File: config.mk
export PLATFORM = asap7
export DESIGN_NAME = int_issue_select_flat
export DESIGN_NICKNAME = d
export VERILOG_FILES = /design/src/rtl/int_issue_select_pkg.sv /design/src/rtl/int_issue_select_if.sv /design/src/rtl/int_issue_select_age_matrix.sv /design/src/rtl/priority_encoder.sv /design/src/rtl/int_issue_select.sv /design/src/flat_wrapper.sv
export SDC_FILE = /design/constraint.sdc
export NUM_CORES = 1
export LEC_CHECK = 0
export BUFFER_PORTS_ARGS = -buffer_cell BUFx2_ASAP7_75t_R
export CAP_MARGIN = 25
export CORE_UTILIZATION = 25
export CORNER = WC
export CTS_BUF_LIST = BUFx2_ASAP7_75t_R
export DETAILED_ROUTE_END_ITERATION = 16
export SLEW_MARGIN = 30
export SYNTH_ARGS = -nofsm -noshare
export SYNTH_HDL_FRONTEND = slang
export SYNTH_SLANG_ARGS = --single-unit
export TNS_END_PERCENT = 50
File: constraint.sdc
# times in ps, capacitances in fF
create_clock -name clk -period 920 [get_ports clk]
set_input_delay 92 -clock clk [delete_from_list [all_inputs] [get_ports clk]]
set_output_delay 92 -clock clk [all_outputs]
set_load 3 [all_outputs]
File: src/rtl/int_issue_select_pkg.sv
// Shared integer issue-queue sizing and types.
// Imported by the issue selector, its handshake interface and the age matrix.
package int_issue_select_pkg;

  localparam int INT_QUEUE_SIZE       = 8;
  localparam int INT_QUEUE_SIZE_INDEX = 3;

  typedef logic [INT_QUEUE_SIZE-1:0]       int_queue_mask_t;
  typedef logic [INT_QUEUE_SIZE_INDEX-1:0] int_queue_index_t;

endpackage

File: src/rtl/int_issue_select_if.sv
// Issue-register handshake toward the ALU dispatch path.
// master: issue_valid/issue_index out, fu_ready in; slave: the reverse.
interface int_issue_select_if #(
  parameter int INDEX_W = int_issue_select_pkg::INT_QUEUE_SIZE_INDEX
);

  logic               issue_valid;
  logic [INDEX_W-1:0] issue_index;
  logic               fu_ready;

  modport master (
    output issue_valid,
    output issue_index,
    input  fu_ready
  );

  modport slave (
    input  issue_valid,
    input  issue_index,
    output fu_ready
  );

endinterface

File: src/rtl/int_issue_select_age_matrix.sv
// Age matrix: r_older[i][j] = entry i older than entry j; picks oldest cand.
// Ports: clk, rst_n, i_alloc_eff/i_alloc_index, i_live_keep, i_cand, o_oldest.
module age_matrix #(
  parameter int N  = 8,
  parameter int IW = 3
) (
  input  logic          clk,
  input  logic          rst_n,
  input  logic          i_alloc_eff,
  input  logic [IW-1:0] i_alloc_index,
  input  logic [N-1:0]  i_live_keep,
  input  logic [N-1:0]  i_cand,
  output logic [N-1:0]  o_oldest
);

  logic [N-1:0][N-1:0] r_older;

  // New entry is younger than every survivor; row cleared first so the
  // diagonal ends at live_keep[idx], which is 0 for a free slot.
  always_ff @(posedge clk) begin
    if (!rst_n) begin
      r_older <= '0;
    end else if (i_alloc_eff) begin
      for (int j = 0; j < N; j++) begin
        r_older[i_alloc_index][j] <= 1'b0;
        r_older[j][i_alloc_index] <= i_live_keep[j];
      end
    end
  end

  // Stale rows/columns of dead entries are masked by i_cand.
  always_comb begin
    o_oldest = '0;
    for (int i = 0; i < N; i++) begin
      logic v_blk;
      v_blk = 1'b0;
      for (int j = 0; j < N; j++) begin
        v_blk = v_blk | (i_cand[j] & r_older[j][i]);
      end
      o_oldest[i] = i_cand[i] & ~v_blk;
    end
  end

endmodule

File: src/rtl/priority_encoder.sv
// Lowest-index priority encoder: i_vec -> o_index of lowest set bit.
// Ports: i_vec (W), o_index (IW), o_valid (any bit set).
module priority_encoder #(
  parameter int W  = 8,
  parameter int IW = 3
) (
  input  logic [W-1:0]  i_vec,
  output logic [IW-1:0] o_index,
  output logic          o_valid
);

  // Scan downward so the lowest set bit is the final assignment.
  always_comb begin
    o_index = '0;
    o_valid = 1'b0;
    for (int i = W - 1; i >= 0; i--) begin
      if (i_vec[i]) begin
        o_index = IW'(i);
        o_valid = 1'b1;
      end
    end
  end

endmodule

File: src/rtl/int_issue_select.sv
// Oldest-first integer issue selector with registered issue stage.
// Ports: clk, rst_n, alloc_*, ready_vec, flush_*, grant_*, occupancy,
// issue_if (master: issue_valid/issue_index out, fu_ready in).
// Macro AGE_SELECT_EN: age-ordered pick; undefined: lowest-index pick.
module int_issue_select
  import int_issue_select_pkg::*;
#(
  parameter int QUEUE_SIZE = INT_QUEUE_SIZE,
  parameter int INDEX_W    = INT_QUEUE_SIZE_INDEX
) (
  input  logic                  clk,
  input  logic                  rst_n,
  input  logic                  alloc_valid,
  input  logic [INDEX_W-1:0]    alloc_index,
  input  logic [QUEUE_SIZE-1:0] ready_vec,
  input  logic                  flush_valid,
  input  logic [QUEUE_SIZE-1:0] flush_mask,
  input  logic                  flush_issue,
  output logic                  grant_valid,
  output logic [INDEX_W-1:0]    grant_index,
  output logic [INDEX_W:0]      occupancy,
  int_issue_select_if.master    issue_if
);

  logic [QUEUE_SIZE-1:0] r_live;
  logic                  r_issue_valid;
  logic [INDEX_W-1:0]    r_issue_index;
  logic [INDEX_W:0]      r_occ;

  logic [QUEUE_SIZE-1:0] w_cand;
  logic [QUEUE_SIZE-1:0] w_pick_vec;
  logic [INDEX_W-1:0]    w_pick_index;
  logic                  w_pick_any;
  logic                  w_load;
  logic [QUEUE_SIZE-1:0] w_flush_vec;
  logic [QUEUE_SIZE-1:0] w_grant_vec;
  logic [QUEUE_SIZE-1:0] w_alloc_vec;
  logic [QUEUE_SIZE-1:0] w_live_keep;
  logic                  w_alloc_eff;
  logic [INDEX_W:0]      w_kill_cnt;
  logic [INDEX_W:0]      w_occ_next;

  assign w_cand      = r_live & ready_vec;
  assign w_load      = ~r_issue_valid | issue_if.fu_ready;
  assign w_flush_vec = {QUEUE_SIZE{flush_valid}} & flush_mask;
  assign w_alloc_eff = alloc_valid & ~w_flush_vec[alloc_index];

`ifdef AGE_SELECT_EN
  age_matrix #(
    .N  (QUEUE_SIZE),
    .IW (INDEX_W)
  ) u_age (
    .clk           (clk),
    .rst_n         (rst_n),
    .i_alloc_eff   (w_alloc_eff),
    .i_alloc_index (alloc_index),
    .i_live_keep   (w_live_keep),
    .i_cand        (w_cand),
    .o_oldest      (w_pick_vec)
  );
`else
  assign w_pick_vec = w_cand;
`endif

  priority_encoder #(
    .W  (QUEUE_SIZE),
    .IW (INDEX_W)
  ) u_penc (
    .i_vec   (w_pick_vec),
    .o_index (w_pick_index),
    .o_valid (w_pick_any)
  );

  assign grant_valid = w_pick_any & w_load & ~flush_valid;
  assign grant_index = grant_valid ? w_pick_index : '0;

  always_comb begin
    w_grant_vec = '0;
    w_alloc_vec = '0;
    if (grant_valid) w_grant_vec[grant_index] = 1'b1;
    if (w_alloc_eff) w_alloc_vec[alloc_index] = 1'b1;
  end

  assign w_live_keep = r_live & ~w_grant_vec & ~w_flush_vec;

  always_comb begin
    w_kill_cnt = '0;
    for (int i = 0; i < QUEUE_SIZE; i++) begin
      w_kill_cnt = w_kill_cnt + (INDEX_W+1)'(r_live[i] & w_flush_vec[i]);
    end
  end

  // Grant is blocked during a flush, so grant and kill never overlap.
  assign w_occ_next = r_occ
                    + (INDEX_W+1)'(w_alloc_eff)
                    - (INDEX_W+1)'(grant_valid)
                    - w_kill_cnt;

  always_ff @(posedge clk) begin
    if (!rst_n) begin
      r_live <= '0;
      r_occ  <= '0;
    end else begin
      r_live <= w_live_keep | w_alloc_vec;
      r_occ  <= w_occ_next;
    end
  end

  always_ff @(posedge clk) begin
    if (!rst_n) begin
      r_issue_valid <= 1'b0;
      r_issue_index <= '0;
    end else begin
      if (flush_issue) r_issue_valid <= 1'b0;
      else if (w_load) r_issue_valid <= grant_valid;
      if (w_load) r_issue_index <= grant_index;
    end
  end

  assign issue_if.issue_valid = r_issue_valid;
  assign issue_if.issue_index = r_issue_index;
  assign occupancy            = r_occ;

  // An alloc killed by a same-cycle flush never writes, so it may
  // name a live slot.
  a_alloc_free: assert property (
    @(posedge clk) disable iff (!rst_n)
    (alloc_valid && !w_flush_vec[alloc_index]) |-> !r_live[alloc_index]
  ) else $error("alloc to live slot %0d", alloc_index);

endmodule
File: src/flat_wrapper.sv
// flat-port wrapper written by rule: the top's interface ports become plain ports
module int_issue_select_flat import int_issue_select_pkg::*;
#(
  parameter int QUEUE_SIZE = INT_QUEUE_SIZE,
  parameter int INDEX_W    = INT_QUEUE_SIZE_INDEX
)
  (clk, rst_n, alloc_valid, alloc_index, ready_vec, flush_valid, flush_mask, flush_issue, grant_valid, grant_index, occupancy, issue_if_issue_valid, issue_if_issue_index, issue_if_fu_ready);
  int_issue_select_if #(.INDEX_W(INDEX_W)) issue_if_i ();
  input  logic clk;
  input  logic rst_n;
  input  logic alloc_valid;
  input  logic [INDEX_W-1:0] alloc_index;
  input  logic [QUEUE_SIZE-1:0] ready_vec;
  input  logic flush_valid;
  input  logic [QUEUE_SIZE-1:0] flush_mask;
  input  logic flush_issue;
  output logic grant_valid;
  output logic [INDEX_W-1:0] grant_index;
  output logic [INDEX_W:0] occupancy;
  output wire logic [$bits(issue_if_i.issue_valid)-1:0] issue_if_issue_valid;
  output wire logic [$bits(issue_if_i.issue_index)-1:0] issue_if_issue_index;
  input wire logic [$bits(issue_if_i.fu_ready)-1:0] issue_if_fu_ready;
  assign issue_if_issue_valid = issue_if_i.issue_valid;
  assign issue_if_issue_index = issue_if_i.issue_index;
  assign issue_if_i.fu_ready = issue_if_fu_ready;
  int_issue_select #(.QUEUE_SIZE(QUEUE_SIZE), .INDEX_W(INDEX_W)) u_core (.clk(clk), .rst_n(rst_n), .alloc_valid(alloc_valid), .alloc_index(alloc_index), .ready_vec(ready_vec), .flush_valid(flush_valid), .flush_mask(flush_mask), .flush_issue(flush_issue), .grant_valid(grant_valid), .grant_index(grant_index), .occupancy(occupancy), .issue_if(issue_if_i));
endmodule
==> Word-level counts from Yosys, hierarchy flattened <==
Cells that the tools add are included.
{ "word_totals": {"register_bits": 16, "latchBits": 0, "ramBits": 0, "romBits": 0, "mem_count": 0} }
{ "classes": {"n_addsub": 10, "mul": 0, "n_div": 0, "n_lt_le_gt_ge": 4, "eq_ne": 0, "shifts": 0, "muxes": 25, "bitwise_logic": 23, "n_reduce_logical": 3} }
{ "op_table": {"columns": ["cell", "n"], "rows": [
  ["8-bit bitwise AND", 4],
  ["4-bit adder", 7],
  ["3-bit 2-to-1 mux", 9],
  ["8-bit 2-to-1 mux", 2],
  ["8-bit NOT", 2],
  ["1-bit bitwise AND", 11],
  ["1-bit 2-to-1 mux", 11],
  ["3-bit by 4-bit less-than comparator with 1-bit output (second input constant)", 2],
  ["8-bit OR", 1],
  ["1-bit demux with 3-bit select", 2],
  ["3-bit by 1-bit >= comparator with 1-bit output (second input constant)", 2],
  ["4-bit by 1-bit adder with 4-bit output", 1],
  ["1-bit NOT", 4],
  ["4-bit by 1-bit subtractor with 4-bit output", 1],
  ["4-bit subtractor", 1],
  ["1-bit binary-select mux with 3-bit select", 1],
  ["1-bit logical AND", 2],
  ["2-bit OR reduction", 1],
  ["1-bit OR", 1]
]} }

==> Longest topological paths before layout <==
Gate-level depths: netlist (run 1).
{ "logic_depth": {"word_depth": 21, "depth_mapped": 13, "mapped_depth_nobuf": 12} }

==> Modules after synthesis <==
A second synthesis (run 1) with hierarchy kept.
{ "hier_totals": {"cells_unflattened": 183, "hier_area_um2": 21.360} }
{ "modules_own_cells": {"columns": ["module", "instances", "cells_each", "area_per_inst_um2", "seq_area_each_um2"], "rows": [
  ["int_issue_select", 1, 165, 19.843, 4.666],
  ["priority_encoder", 1, 18, 1.516, 0.000]
]} }

==> Least setup slack after synthesis (run 1) <==
Ideal clock, no wire load.
{ "synth_timing": {"path_kind": "input to register", "from": "input flush_valid", "to": "register u_core.r_occ[2], in the netlist u_core.occupancy[2]", "arrival_ps": 788.0, "setup_slack_ps": 103.7, "stages": 12, "path_buffers": 2, "path_cell_list": "BUFx3 -> BUFx2 -> AND3x1 -> FAx1 -> FAx1 -> INVx1 -> FAx1 -> FAx1 -> AND2x2 -> XNOR2x2 -> AND3x1 -> OA21x2"} }
{ "synth_between": {"elab_chain_len": 10, "elab_cells_between_ends": 25} }
{ "synth_rtl": {"columns": ["item", "line", "rtl"], "rows": [
  ["start, declared", "flat_wrapper.sv:14", "input logic flush_valid;"],
  ["8-bit bitwise AND", "int_issue_select.sv:45", "assign w_flush_vec = {QUEUE_SIZE{flush_valid}} & flush_mask;"],
  ["1-bit bitwise AND", "int_issue_select.sv:89", "w_kill_cnt = w_kill_cnt + (INDEX_W+1)'(r_live[i] & w_flush_vec[i]);"],
  ["4-bit adder (7 in series)", "int_issue_select.sv:89", null],
  ["4-bit subtractor *", "int_issue_select.sv:97", "- w_kill_cnt;"],
  ["end signal, assigned", "int_issue_select.sv:105", "r_occ <= w_occ_next;"],
  ["end, declared", "int_issue_select.sv:28", "logic [INDEX_W:0] r_occ;"]
]} }
Mark *: on every way between the ends. The rest lies on a longest branch, timed or not. The select of a mux whose other input is x is not followed.
A chain may end at the register's enable or synchronous reset.

==> Worst setup path in the final report (run 1) <==
{ "layout_timing": {"from": "register u_core.r_live[4]", "to": "register u_core.r_occ[2], in the netlist u_core.occupancy[2]"} }
{ "layout_between": {"elab_chain_len": 10, "elab_cells_between_ends": 15} }
{ "layout_rtl": {"columns": ["item", "line", "rtl"], "rows": [
  ["start, declared", "int_issue_select.sv:25", "logic [QUEUE_SIZE-1:0] r_live;"],
  ["start signal, assigned", "int_issue_select.sv:104", "r_live <= w_live_keep | w_alloc_vec;"],
  ["branches (longest 9 deep; another with 4-bit adder)", null, null],
  ["4-bit subtractor *", "int_issue_select.sv:97", null]
]} }
Mark *: on every way between the ends.

==> impl_summary.md, run 1 <==
Pwr
The total net switching power is about 0.018 mW. Summing internal, switching and leakage power gives roughly 0.049 mW. The power density normalized to cell area is just under 2000 mW/mm^2.

Of the total power, the share spent switching nets is 0.3590. The part of the total power dissipated in the clock network is 0.177. For this design the static power due to leakage is roughly 300 nW. Of the total power, registers draw 0.418. IR analysis of the VDD net gives a maximum drop of roughly 0.39 mV.

The share of total power dissipated in combinational logic is 0.405. The design internal power is 0.03140 mW.

Timing
For this run, the top clock speed supported by timing is 1226 MHz. Setup violations remaining at the end of the flow were counted as 0. The aggregate negative setup slack is 0 ps. The clock skew after layout is around 7 ps.

The share of the clock period used by the worst path after layout is 0.8865. The post-route minimum period is slightly above 800 ps. The worst hold margin is around 42 ps. Setup slack closes at around 100 ps. The actual slew at the worst max-slew pin is 130.6 ps. The number of failing hold endpoints at the final stage is 0. The number of max-slew violations in the final report is 0. The worst max-slew margin expressed relative to the limit is 0.5917. Setup repair after global routing left no endpoint under its margin.

Drt
The overall via count from detail_route is 1,752. After the first detailed-routing iteration, the DRC count stood at 24. For this block, the routed nets add up to between 400 and 500 um of wire.

After detailed routing, the number of vias per cell comes to roughly 6.2. The post-route antenna net violation count is 0. The first detailed-routing pass ran for 4 iterations. The number of remaining DRC errors is 0.

The wire length per cell is 1.758 um.

Floorplanning
The number of top-level design ports is 37. The starting density of the core is 0.2586. The floorplan die height is 11.17 um. The die covers 124.8 um^2. Measured along the x axis, the die boundary spans approximately 11 um. The total core area is about 81 um^2. In this run the core area contains 33 standard-cell rows.

Setup path
The critical path arrival is 866 ps. The worst setup path is captured at a register. In this run the worst path has a maximum fanout of 4. The type of the setup path with the least slack is register to register. At the worst endpoint, the required time is 970 ps. The worst setup path is launched from a register.

CTS
Clock latency on the worst-skew pair, taken at its later pin, is 69 ps. In this run the number of H-tree levels came out at 1. The tree built by TritonCTS fans out to 16 sinks. TritonCTS built the clock tree. The clock passes through at most 2 buffers. After clock tree synthesis, the flow added hold-fix buffers numbering 0. The post-CTS setup repair buffer count is 0.

TritonCTS created 3 clock buffers. The clock slew seen by the registers of the worst setup and hold paths is about 53 ps. The clock root buffer master is BUFx2_ASAP7_75t_R. After clock tree synthesis, the repair step resized 0 gates.

Final layout
The most common cell after layout, fill and taps aside is BUFx2_ASAP7_75t_R. Compared with the post-synthesis result, the final layout area differs by 19.97%. The repair_antennas step left the layout with diodes totalling 0. The finished layout holds approximately 280 standard cells, fillers aside. In the layout the commonest cells are BUFx2_ASAP7_75t_R, INVx1_ASAP7_75t_R, DFFHQNx1_ASAP7_75t_R, AND2x2_ASAP7_75t_R, AND3x1_ASAP7_75t_R. The number of nets in the layout is about 250.

In the final layout, the share of cells above drive strength 1 is 0.3953. Measured on the finished design, the core utilization comes to 0.3102. The finished cells cover 25.22 um^2.

Yosys
The number of warnings reported in the yosys synthesis log is 1. The cell count after synthesis is approximately 180. For this run, the leading register cell type out of synthesis is DFFHQNx1_ASAP7_75t_R. The average instance area after synthesis is between 0.1 and 0.15 um^2. The number of unique standard cell types used by synthesis is 32. The number of nets produced by synthesis is 212. The netlist area before placement is between 20 and 25 um^2. The post-synthesis sequential area ratio is 0.2219.

The share of flip-flops with an asynchronous set or reset is 0. The post-synthesis sequential element count is 16.

Placed design
After detailed placement, the total cell area comes to ~25 um^2. The number of placed instances with taps included is around 280. The global placer's final weighted congestion is 0.5175. Timing analysis after detailed placement gives a worst setup slack of ~84 ps. The number of buffers inserted by port buffering is 36. Detailed placement finished with a half-perimeter wire length of roughly 410 um.

GRT
The wire length of the first global-routing pass is 787 um. Across every metal layer, demand over resource in global routing totals 0.05000. The total congestion overflow after global routing is 0. The via count of the first global-routing pass came to 1,684.

The largest net degree at the start of global routing is 20.

Job
The tool flagged a number of max-cap violations equal to 0.

Run status
The flow ran to the end, and the final reports show no timing, DRC or antenna violations.

Hold path
The classification of the worst-slack hold path is input pin to register.
==> power groups by stage <==
stage	Sequential (mW)	Clock, mW	Combinational (mW)
final	0.0207	0.00874	0.0200
after global routing	0.0208	0.00920	0.0212
after global placement	0.0215	0	0.0199
after floorplan	0.0212	0	0.0155
after detailed placement	0.0214	0	0.0201
after CTS	0.0207	0.00878	0.0202
==> synthesized netlist by cell type, types with 5 or more instances <==
master / instances / area (um^2)
INVx1_ASAP7_75t_R: 31 / 1.356
DFFHQNx1_ASAP7_75t_R: 16 / 4.666
AND2x2_ASAP7_75t_R: 15 / 1.312
AND3x1_ASAP7_75t_R: 14 / 1.225
NAND2x1_ASAP7_75t_R: 11 / 0.9623
OA211x2_ASAP7_75t_R: 9 / 1.050
OA21x2_ASAP7_75t_R: 9 / 0.9185
AO21x1_ASAP7_75t_R: 8 / 0.6998
AND5x1_ASAP7_75t_R: 5 / 0.5832
AO22x1_ASAP7_75t_R: 5 / 0.6561
FAx1_ASAP7_75t_R: 5 / 1.021
OAI21x1_ASAP7_75t_R: 5 / 0.5832
==> per-layer routing <==
metal  share of wire  routed length [um]  global-route usage
M4             0.085                  42             0.01006
M6                 0                   0                   0
M3              0.48                 236              0.1007
M2              0.39                 191              0.1101
M5             0.049                  24             0.02225
M7                 0                   0                   0
==> worst paths after layout <==
kind	from	end	slack, ps	cells past startpoint
hold / removal	flush_issue	u_core.issue_if.issue_valid$_SDFFE_PP0P_	42	3
setup / recovery	u_core.r_live[4]$_SDFF_PN0_	u_core.occupancy[2]$_SDFF_PN0_	104	11
setup reg to reg	u_core.r_live[4]$_SDFF_PN0_	u_core.occupancy[2]$_SDFF_PN0_	104	11
hold reg to reg	u_core.r_live[4]$_SDFF_PN0_	u_core.r_live[4]$_SDFF_PN0_	113	2
==> cell type report <==
cell class	count	area [um^2]
clock buffers	3	0.2187
well taps	66	1.925
multi-input cells	126	14.24
flip-flops and latches	16	4.666
repair buffers	37	2.697
fillers	429	56.09
inverters	32	1.414
clock inverters	1	0.05832
==> flip-flops by register name, summed over array words and instances, names as in the netlist <==
signal	cells
u_core.issue_if.issue_index	3
u_core.issue_if.issue_valid	1
u_core.occupancy	4
u_core.r_live	8
==> worst max-delay path, cell delays in order (launching register included) <==
cell                  delay (ps)
DFFHQNx1_ASAP7_75t_R          92
INVx1_ASAP7_75t_R             43
AND3x1_ASAP7_75t_R            57
FAx1_ASAP7_75t_R             100
FAx1_ASAP7_75t_R              48
INVx1_ASAP7_75t_R             29
FAx1_ASAP7_75t_R             128
FAx1_ASAP7_75t_R             130
AND2x2_ASAP7_75t_R            56
XNOR2x2_ASAP7_75t_R           47
AND3x1_ASAP7_75t_R            37
OA21x2_ASAP7_75t_R            32
==> kinds of logic (layout without fill, tap and decap cells) <==
group                      after synthesis  after routing  share of synthesized area
buffers and inverters                   40             73                     0.1006
adders and majority gates                5              5                    0.04854
xor gates and xnor gates                 7              7                    0.05409
AOI/OAI and AO/OA                       53             53                     0.3093
DFF                                     16             16                     0.2219
and+or+nand+nor                         61             61                     0.2656
Power figures use the tool's default switching activity.
==> run 2, diff against run 1 <==
--- a/config.mk
+++ b/config.mk
@@ -7,10 +7,12 @@
 export LEC_CHECK = 0
 export BUFFER_PORTS_ARGS = -buffer_cell BUFx2_ASAP7_75t_R
 export CAP_MARGIN = 25
-export CORE_UTILIZATION = 25
+export CORE_MARGIN = 1
+export CORE_UTILIZATION = 56
 export CORNER = WC
 export CTS_BUF_LIST = BUFx2_ASAP7_75t_R
 export DETAILED_ROUTE_END_ITERATION = 16
+export PLACE_DENSITY = 0.83
 export SLEW_MARGIN = 30
 export SYNTH_ARGS = -nofsm -noshare
 export SYNTH_HDL_FRONTEND = slang
==> impl_summary.md, run 2 (synthesized netlist as in run 1, its figures left out) <==
CTS
The clock tree buffer depth was 2 (unchanged). The count of clock tree sinks is 16 (unchanged). The post-CTS setup repair buffer count was 0 (unchanged). The clock root buffer master is BUFx2_ASAP7_75t_R. The TritonCTS clock tree is done. The number of hold buffers added after CTS is 0 (unchanged). The TritonCTS buffer count is 3 (unchanged). The clock slew seen by the registers of the worst setup and hold paths was 49 ps (-4 ps).

The clock latency at the later pin of the worst-skew pair is 67 ps (-2 ps). The H-tree depth reported by CTS was 1 (unchanged). The count of cells resized by post-cts repair is 0 (unchanged).

Drt
The number of optimization iterations in the first detailed-route pass is 4 (unchanged). The iteration-0 DRC count of the detailed router came to 20 (-17%). The routed length on M2 is 150 um (-21%). The number of remaining DRC errors is 0 (unchanged). The overall via count from detail_route is 1,748 (-0.23%). The post-route antenna net violation count came to 0 (unchanged). The wire length per cell is 1.668 um (-5.1%). The final routed wirelength across all metal layers is 432 um (-13%). The routed wire length on M4 was 56 um (+33%). The total length of routed M3 wires is 204 um (-14%). The mean number of vias per cell is 6.749 (+8.2%).

Final layout
The flip-flop count of the largest register, all copies and words added came to 8 (unchanged). The share of cells above drive strength 1 is 0.3953 (unchanged). More flip-flops sit in one register than any other, and that register is u_core.r_live. The total inserted antenna cells is 0 (unchanged).

The most common cell after layout, fill and taps aside is BUFx2_ASAP7_75t_R. The top cell types in the final layout, fill and taps aside, are BUFx2_ASAP7_75t_R, INVx1_ASAP7_75t_R, DFFHQNx1_ASAP7_75t_R, AND2x2_ASAP7_75t_R, AND3x1_ASAP7_75t_R. The layout overhead on the synthesized area is 16.92%. The number of inserted filler cells in the final layout came to 210 (-51%).

The post-route standard cell area excluding fillers was 24.58 um^2 (-2.5%). The utilization after layout was 0.6843 (+0.3741). The number of nets in the layout is 246 (unchanged).

Timing
The post-route minimum period came to 823.2 ps (+7.651 ps). The worst max-slew margin expressed relative to the limit is 0.5819 (-0.009868). The fmax is 1215 MHz (-0.93%).

The aggregate negative setup slack is 0 ps (unchanged). The share of the clock period used by the worst path after layout is 0.8948 (+0.008316). The actual slew at the worst max-slew pin is 133.8 ps (+3.158 ps). The setup violation total in the final timing report is 0 (unchanged). Setup repair after global routing left no endpoint under its margin. The number of failing hold endpoints at the final stage is 0 (unchanged).

The worst hold margin is 46.69 ps (+4.513 ps). The clock skew after layout is 6.729 ps (-0.3155 ps). The number of max-slew violations in the final report is 0 (unchanged).

Setup path
The slack of the worst reg-to-reg path is 97 ps (-8 ps). STA classifies the critical path endpoint as a register. The largest fanout of any net on the critical path is 4 (unchanged). In this run the critical register-to-register path is launched from u_core.r_live[4]$_SDFF_PN0_. The critical path is of the register to register type. The worst flop-to-flop path endpoint is u_core.occupancy[2]$_SDFF_PN0_. The data required time at the worst endpoint came to 967 ps (-4 ps). The depth of the worst register-to-register path came to 11 (unchanged). STA classifies the critical path startpoint as a register. The critical path arrival is 870 ps (+4 ps).

Floorplanning
The starting density of the core is 0.5852 (+0.3267). The floorplan die height is 8.127 um (-27%). The die width is 8.127 um (-27%). The number of rows in the core area is 22 (-33%). The overall die area came to 66.05 um^2 (-47%). The total core area was 35.93 um^2 (-56%). The number of top-level design ports is 37 (unchanged).

Pwr
The leakage dissipation is 304.7 nW (unchanged). The peak supply drop was 0.8299 mV (+110%). The total design power came to 0.04892 mW (-1.1%). The power density normalized to cell area is 1990 mW/mm^2 (+1.5%).

GRT
The wire length of the first global-routing pass is 726 um (-7.8%). The via count of the first global-routing pass came to 1,710 (+1.5%). The global-route usage over all layers is 0.08496 (+0.03495). The largest net degree at the start of global routing is 20 (unchanged). The total congestion overflow after global routing is 0 (unchanged).

Placed design
The cell area after placement is 24.30 um^2 (-2.6%). The number of buffers inserted by port buffering is 36 (unchanged). The global placer's final weighted congestion is 0.5231 (+1.1%). The placed wire-length estimate after detailed placement is 369.7 um (-11%).

Hold path
The tightest min-delay check is of the input pin to register type. The path with the worst hold slack has its endpoint at u_core.issue_if.issue_valid$_SDFFE_PP0P_. The number of cells on the worst hold path is 3 (unchanged). The critical hold path startpoint is flush_issue.

Run status
The flow ran to the end, and the final reports show no timing, DRC or antenna violations.

Job
The max-cap violation count is 0 (unchanged).
-- run 2: cell counts in the layout (fill, tap and decap cells not counted) --
No cell type changed its count.
-- run 2: critical path: stages (launching register included) --
cell and delay, ps:
DFFHQNx1_ASAP7_75t_R 92, INVx1_ASAP7_75t_R 39, AND3x1_ASAP7_75t_R 55, FAx1_ASAP7_75t_R 104, FAx1_ASAP7_75t_R 49, INVx1_ASAP7_75t_R 31, FAx1_ASAP7_75t_R 131, FAx1_ASAP7_75t_R 131
AND2x2_ASAP7_75t_R 55, XNOR2x2_ASAP7_75t_R 47, AND3x1_ASAP7_75t_R 37, OA21x2_ASAP7_75t_R 31
-- run 2: how the worst max path moves through the flow --
stage                                startpoint                              to  slack [ps]
CTS                 u_core.r_live[4]$_SDFF_PN0_  u_core.occupancy[2]$_SDFF_PN0_         103
global placement    u_core.r_live[4]$_SDFF_PN0_  u_core.occupancy[2]$_SDFF_PN0_         131
detailed placement  u_core.r_live[4]$_SDFF_PN0_  u_core.occupancy[2]$_SDFF_PN0_         110
floorplan                           flush_valid  u_core.occupancy[2]$_SDFF_PN0_         104
finish              u_core.r_live[4]$_SDFF_PN0_  u_core.occupancy[2]$_SDFF_PN0_          97
global route        u_core.r_live[4]$_SDFF_PN0_  u_core.occupancy[2]$_SDFF_PN0_          66
-- run 2: routing by layer --
layer / vias to the layer above / share of wire / GRT usage
M1: 698 / - / -
M6: 0 / 0 / 0
M7: - / 0 / 0
M2: 900 / 0.35 / 0.1796
M3: 128 / 0.47 / 0.1712
M4: 22 / 0.13 / 0.02310
M5: 0 / 0.049 / 0.03997
-- run 2: report_power, final --
| group | switching (mW) | total [mW] | internal [mW] |
|---|---|---|---|
| combinational | 0.00993 | 0.0200 | 0.00977 |
| clock | 0.00547 | 0.00833 | 0.00286 |
| sequential | 0.00182 | 0.0206 | 0.0188 |
-- run 2: stage by stage --
step | worst slack (ps) | cells
final | 96.78 | 259
after global routing | 66.14 | 259
after CTS | 102.9 | 259
after detailed placement | 109.7 | 255
after global placement | 130.6 | 255
after floorplan | 103.7 | 182
-- run 2: cell type report --
type / instances / area, um^2 / share of cell area
Tap cell: 44 / 1.283 / 0.05219
Inverter: 32 / 1.414 / 0.05753
Sequential cell: 16 / 4.666 / 0.1898
Clock inverter: 1 / 0.05832 / 0.002372
Clock buffer: 3 / 0.2187 / 0.008897
Timing Repair Buffer: 37 / 2.697 / 0.1097
Multi-Input combinational cell: 126 / 14.24 / 0.5795
==> run 3, diff against run 2 <==
--- a/config.mk
+++ b/config.mk
@@ -8,11 +8,12 @@
 export BUFFER_PORTS_ARGS = -buffer_cell BUFx2_ASAP7_75t_R
 export CAP_MARGIN = 25
 export CORE_MARGIN = 1
-export CORE_UTILIZATION = 56
+export CORE_UTILIZATION = 44
 export CORNER = WC
 export CTS_BUF_LIST = BUFx2_ASAP7_75t_R
 export DETAILED_ROUTE_END_ITERATION = 16
-export PLACE_DENSITY = 0.83
+export GPL_ROUTABILITY_DRIVEN = 0
+export PLACE_DENSITY = 0.68
 export SLEW_MARGIN = 30
 export SYNTH_ARGS = -nofsm -noshare
 export SYNTH_HDL_FRONTEND = slang
==> impl_summary.md, run 3 (synthesized netlist as in run 1, its figures left out) <==
Setup path
STA classifies the critical path startpoint as a register. The capturing element of the worst setup path is u_core.occupancy[2]$_SDFF_PN0_. The type of the setup path with the least slack is register to register.

The depth of the worst register-to-register path is 11 (unchanged). The largest fanout of any net on the critical path is 4 (unchanged). The most critical setup path has its startpoint at u_core.r_live[4]$_SDFF_PN0_. The worst flop-to-flop path endpoint is u_core.occupancy[2]$_SDFF_PN0_. The data required time at the worst endpoint is 967 ps (about the same).

The critical path arrival is 854 ps (-16 ps). The kind of end point of the critical path is a register. The slack of the worst reg-to-reg path is 113 ps (+17 ps). The startpoint identified for the worst register-to-register timing path is u_core.r_live[4]$_SDFF_PN0_.

Timing
The setup violation total in the final timing report is 0 (unchanged). The post-route minimum period is 806.6 ps (-16.60 ps). The actual slew at the worst max-slew pin is 127.5 ps (-6.335 ps).

The number of max-slew violations in the final report is 0 (unchanged). The aggregate negative setup slack is 0 ps (unchanged). The clock skew after layout is 5.373 ps (-1.356 ps). Setup repair after global routing left no endpoint under its margin.

The number of failing hold endpoints at the final stage is 0 (unchanged). The share of the clock period used by the worst path after layout is 0.8768 (-0.01805). The worst max-slew margin expressed relative to the limit is 0.6017 (+0.01980). The fmax is 1240 MHz (+2.1%).

Final layout
The number of inserted filler cells in the final layout is 273 (+30%). The non-filler instance count after layout was 265 (+2.3%). The flip-flop count of the largest register, all copies and words added is 8 (unchanged).

The layout overhead on the synthesized area is 17.75%. The most flop-heavy register is u_core.r_live. The share of cells above drive strength 1 is 0.3953 (unchanged). In the layout the commonest cells are BUFx2_ASAP7_75t_R, INVx1_ASAP7_75t_R, DFFHQNx1_ASAP7_75t_R, AND2x2_ASAP7_75t_R, AND3x1_ASAP7_75t_R. The total inserted antenna cells came to 0 (unchanged).

The number of nets in the layout is 246 (unchanged). The most common cell after layout, fill and taps aside is BUFx2_ASAP7_75t_R.

Drt
The mean number of vias per cell was 6.657 (-1.4%). The post-route antenna net violation count is 0 (unchanged). The number of remaining DRC errors is 0 (unchanged). The final routed wirelength across all metal layers was 448 um (+3.7%).

The number of optimization iterations in the first detailed-route pass is 2 (-2). The iteration-0 DRC count of the detailed router was 36 (+80%). The wire length per cell is 1.691 um (+1.4%). The overall via count from detail_route is 1,764 (+0.92%).

GRT
The wire length of the first global-routing pass is 749 um (+3.2%). The total congestion overflow after global routing is 0 (unchanged). The global-route usage over all layers is 0.07542 (-0.009536).

The via count of the first global-routing pass is 1,679 (-1.8%). The largest net degree at the start of global routing is 20 (unchanged).

CTS
The count of clock tree sinks is 16 (unchanged). The clock tree buffer depth was 2 (unchanged). The number of hold buffers added after CTS came to 0 (unchanged). The TritonCTS buffer count came to 3 (unchanged).

The clock root buffer master is BUFx2_ASAP7_75t_R. The post-CTS setup repair buffer count came to 0 (unchanged). The clock latency at the later pin of the worst-skew pair was 66 ps (about the same). The TritonCTS clock tree is done. The clock slew seen by the registers of the worst setup and hold paths is 46 ps (-2 ps). The count of cells resized by post-cts repair came to 0 (unchanged). The H-tree depth reported by CTS was 1 (unchanged).

Job
The max-cap violation count is 0 (unchanged).

Floorplanning
The number of rows in the core area is 25 (+14%). The number of top-level design ports is 37 (unchanged). The floorplan die height is 8.912 um (+9.7%). The overall die area is 79.42 um^2 (+20%).

The die width is 8.912 um (+9.7%). The starting density of the core came to 0.4542 (-0.1310). The total core area came to 46.29 um^2 (+29%).

Hold path
The startpoint identified for the worst hold timing path is flush_issue. The classification of the worst-slack hold path is input pin to register.

Pwr
The power density normalized to cell area is 1976 mW/mm^2 (-0.73%). The leakage dissipation is 304.7 nW (unchanged). The total design power is 0.04891 mW (about the same). The peak supply drop is 0.4673 mV (-44%).

Placed design
The number of placed instances with taps included is 261 (+2.4%). The number of buffers inserted by port buffering is 36 (unchanged). The placed wire-length estimate after detailed placement is 379.3 um (+2.6%).

Run status
The run finished with clean final reports.
[run 3: cell type report]
type,instances,area [um^2],share of cell area
multi-input combinational,126,14.24,0.5754
sequential,16,4.666,0.1885
timing repair buffer,37,2.697,0.1090
tap,50,1.458,0.05889
inverter,32,1.414,0.05713
clock buffer,3,0.2187,0.008834
clock inverter,1,0.05832,0.002356
[run 3: power by group]
group	internal, mW	switching (mW)	total (mW)
Clock	0.00285	0.00535	0.00821
Combinational	0.00977	0.00998	0.0200
Sequential	0.0188	0.00188	0.0207
[run 3: layer usage]
layer  vias up  track usage  part of all wire  wire length (um)
M1         699            -                 -                 -
M2         923       0.1664              0.38               168
M3         124       0.1449              0.45               202
M4          18      0.02466              0.13                59
M5           0      0.03132             0.040                18
M6           0            0                 0                 0
M7           -            0                 0                 0
[run 3: worst min path at each step]
stage | end | slack [ps] | cells after the start
6_report | u_core.issue_if.issue_valid$_SDFFE_PP0P_ | 47 | 3
5_1_grt | u_core.issue_if.issue_valid$_SDFFE_PP0P_ | 42 | 3
4_1_cts | u_core.issue_if.issue_valid$_SDFFE_PP0P_ | 44 | 3
3_5_place_dp | u_core.r_live[5]$_SDFF_PN0_ | 115 | 2
3_3_place_gp | u_core.r_live[4]$_SDFF_PN0_ | 115 | 2
2_1_floorplan | u_core.issue_if.issue_valid$_SDFFE_PP0P_ | 101 | 2
[run 3: worst max-delay path: stages, from the launching register on]
cell and delay (ps):
DFFHQNx1_ASAP7_75t_R 92, INVx1_ASAP7_75t_R 41, AND3x1_ASAP7_75t_R 56, FAx1_ASAP7_75t_R 96
FAx1_ASAP7_75t_R 47, INVx1_ASAP7_75t_R 29, FAx1_ASAP7_75t_R 126, FAx1_ASAP7_75t_R 132
AND2x2_ASAP7_75t_R 54, XNOR2x2_ASAP7_75t_R 46, AND3x1_ASAP7_75t_R 37, OA21x2_ASAP7_75t_R 31
[run 3: metrics by stage]
| stage | cell area (um^2) | util | setup slack, ps | hold WS, ps |
|---|---|---|---|---|
| final | 24.76 | 0.5348 | 113.4 | 46.74 |
| after global routing | 24.76 | 0.5348 | 71.05 | 42.46 |
| after CTS | 24.76 | 0.5348 | 114.8 | 43.71 |
| after detailed placement | 24.48 | 0.5288 | 110.9 | 115.0 |
| after global placement | 24.48 | 0.5288 | 121.9 | 114.9 |
| after floorplan | 21.02 | - | 103.7 | 100.9 |
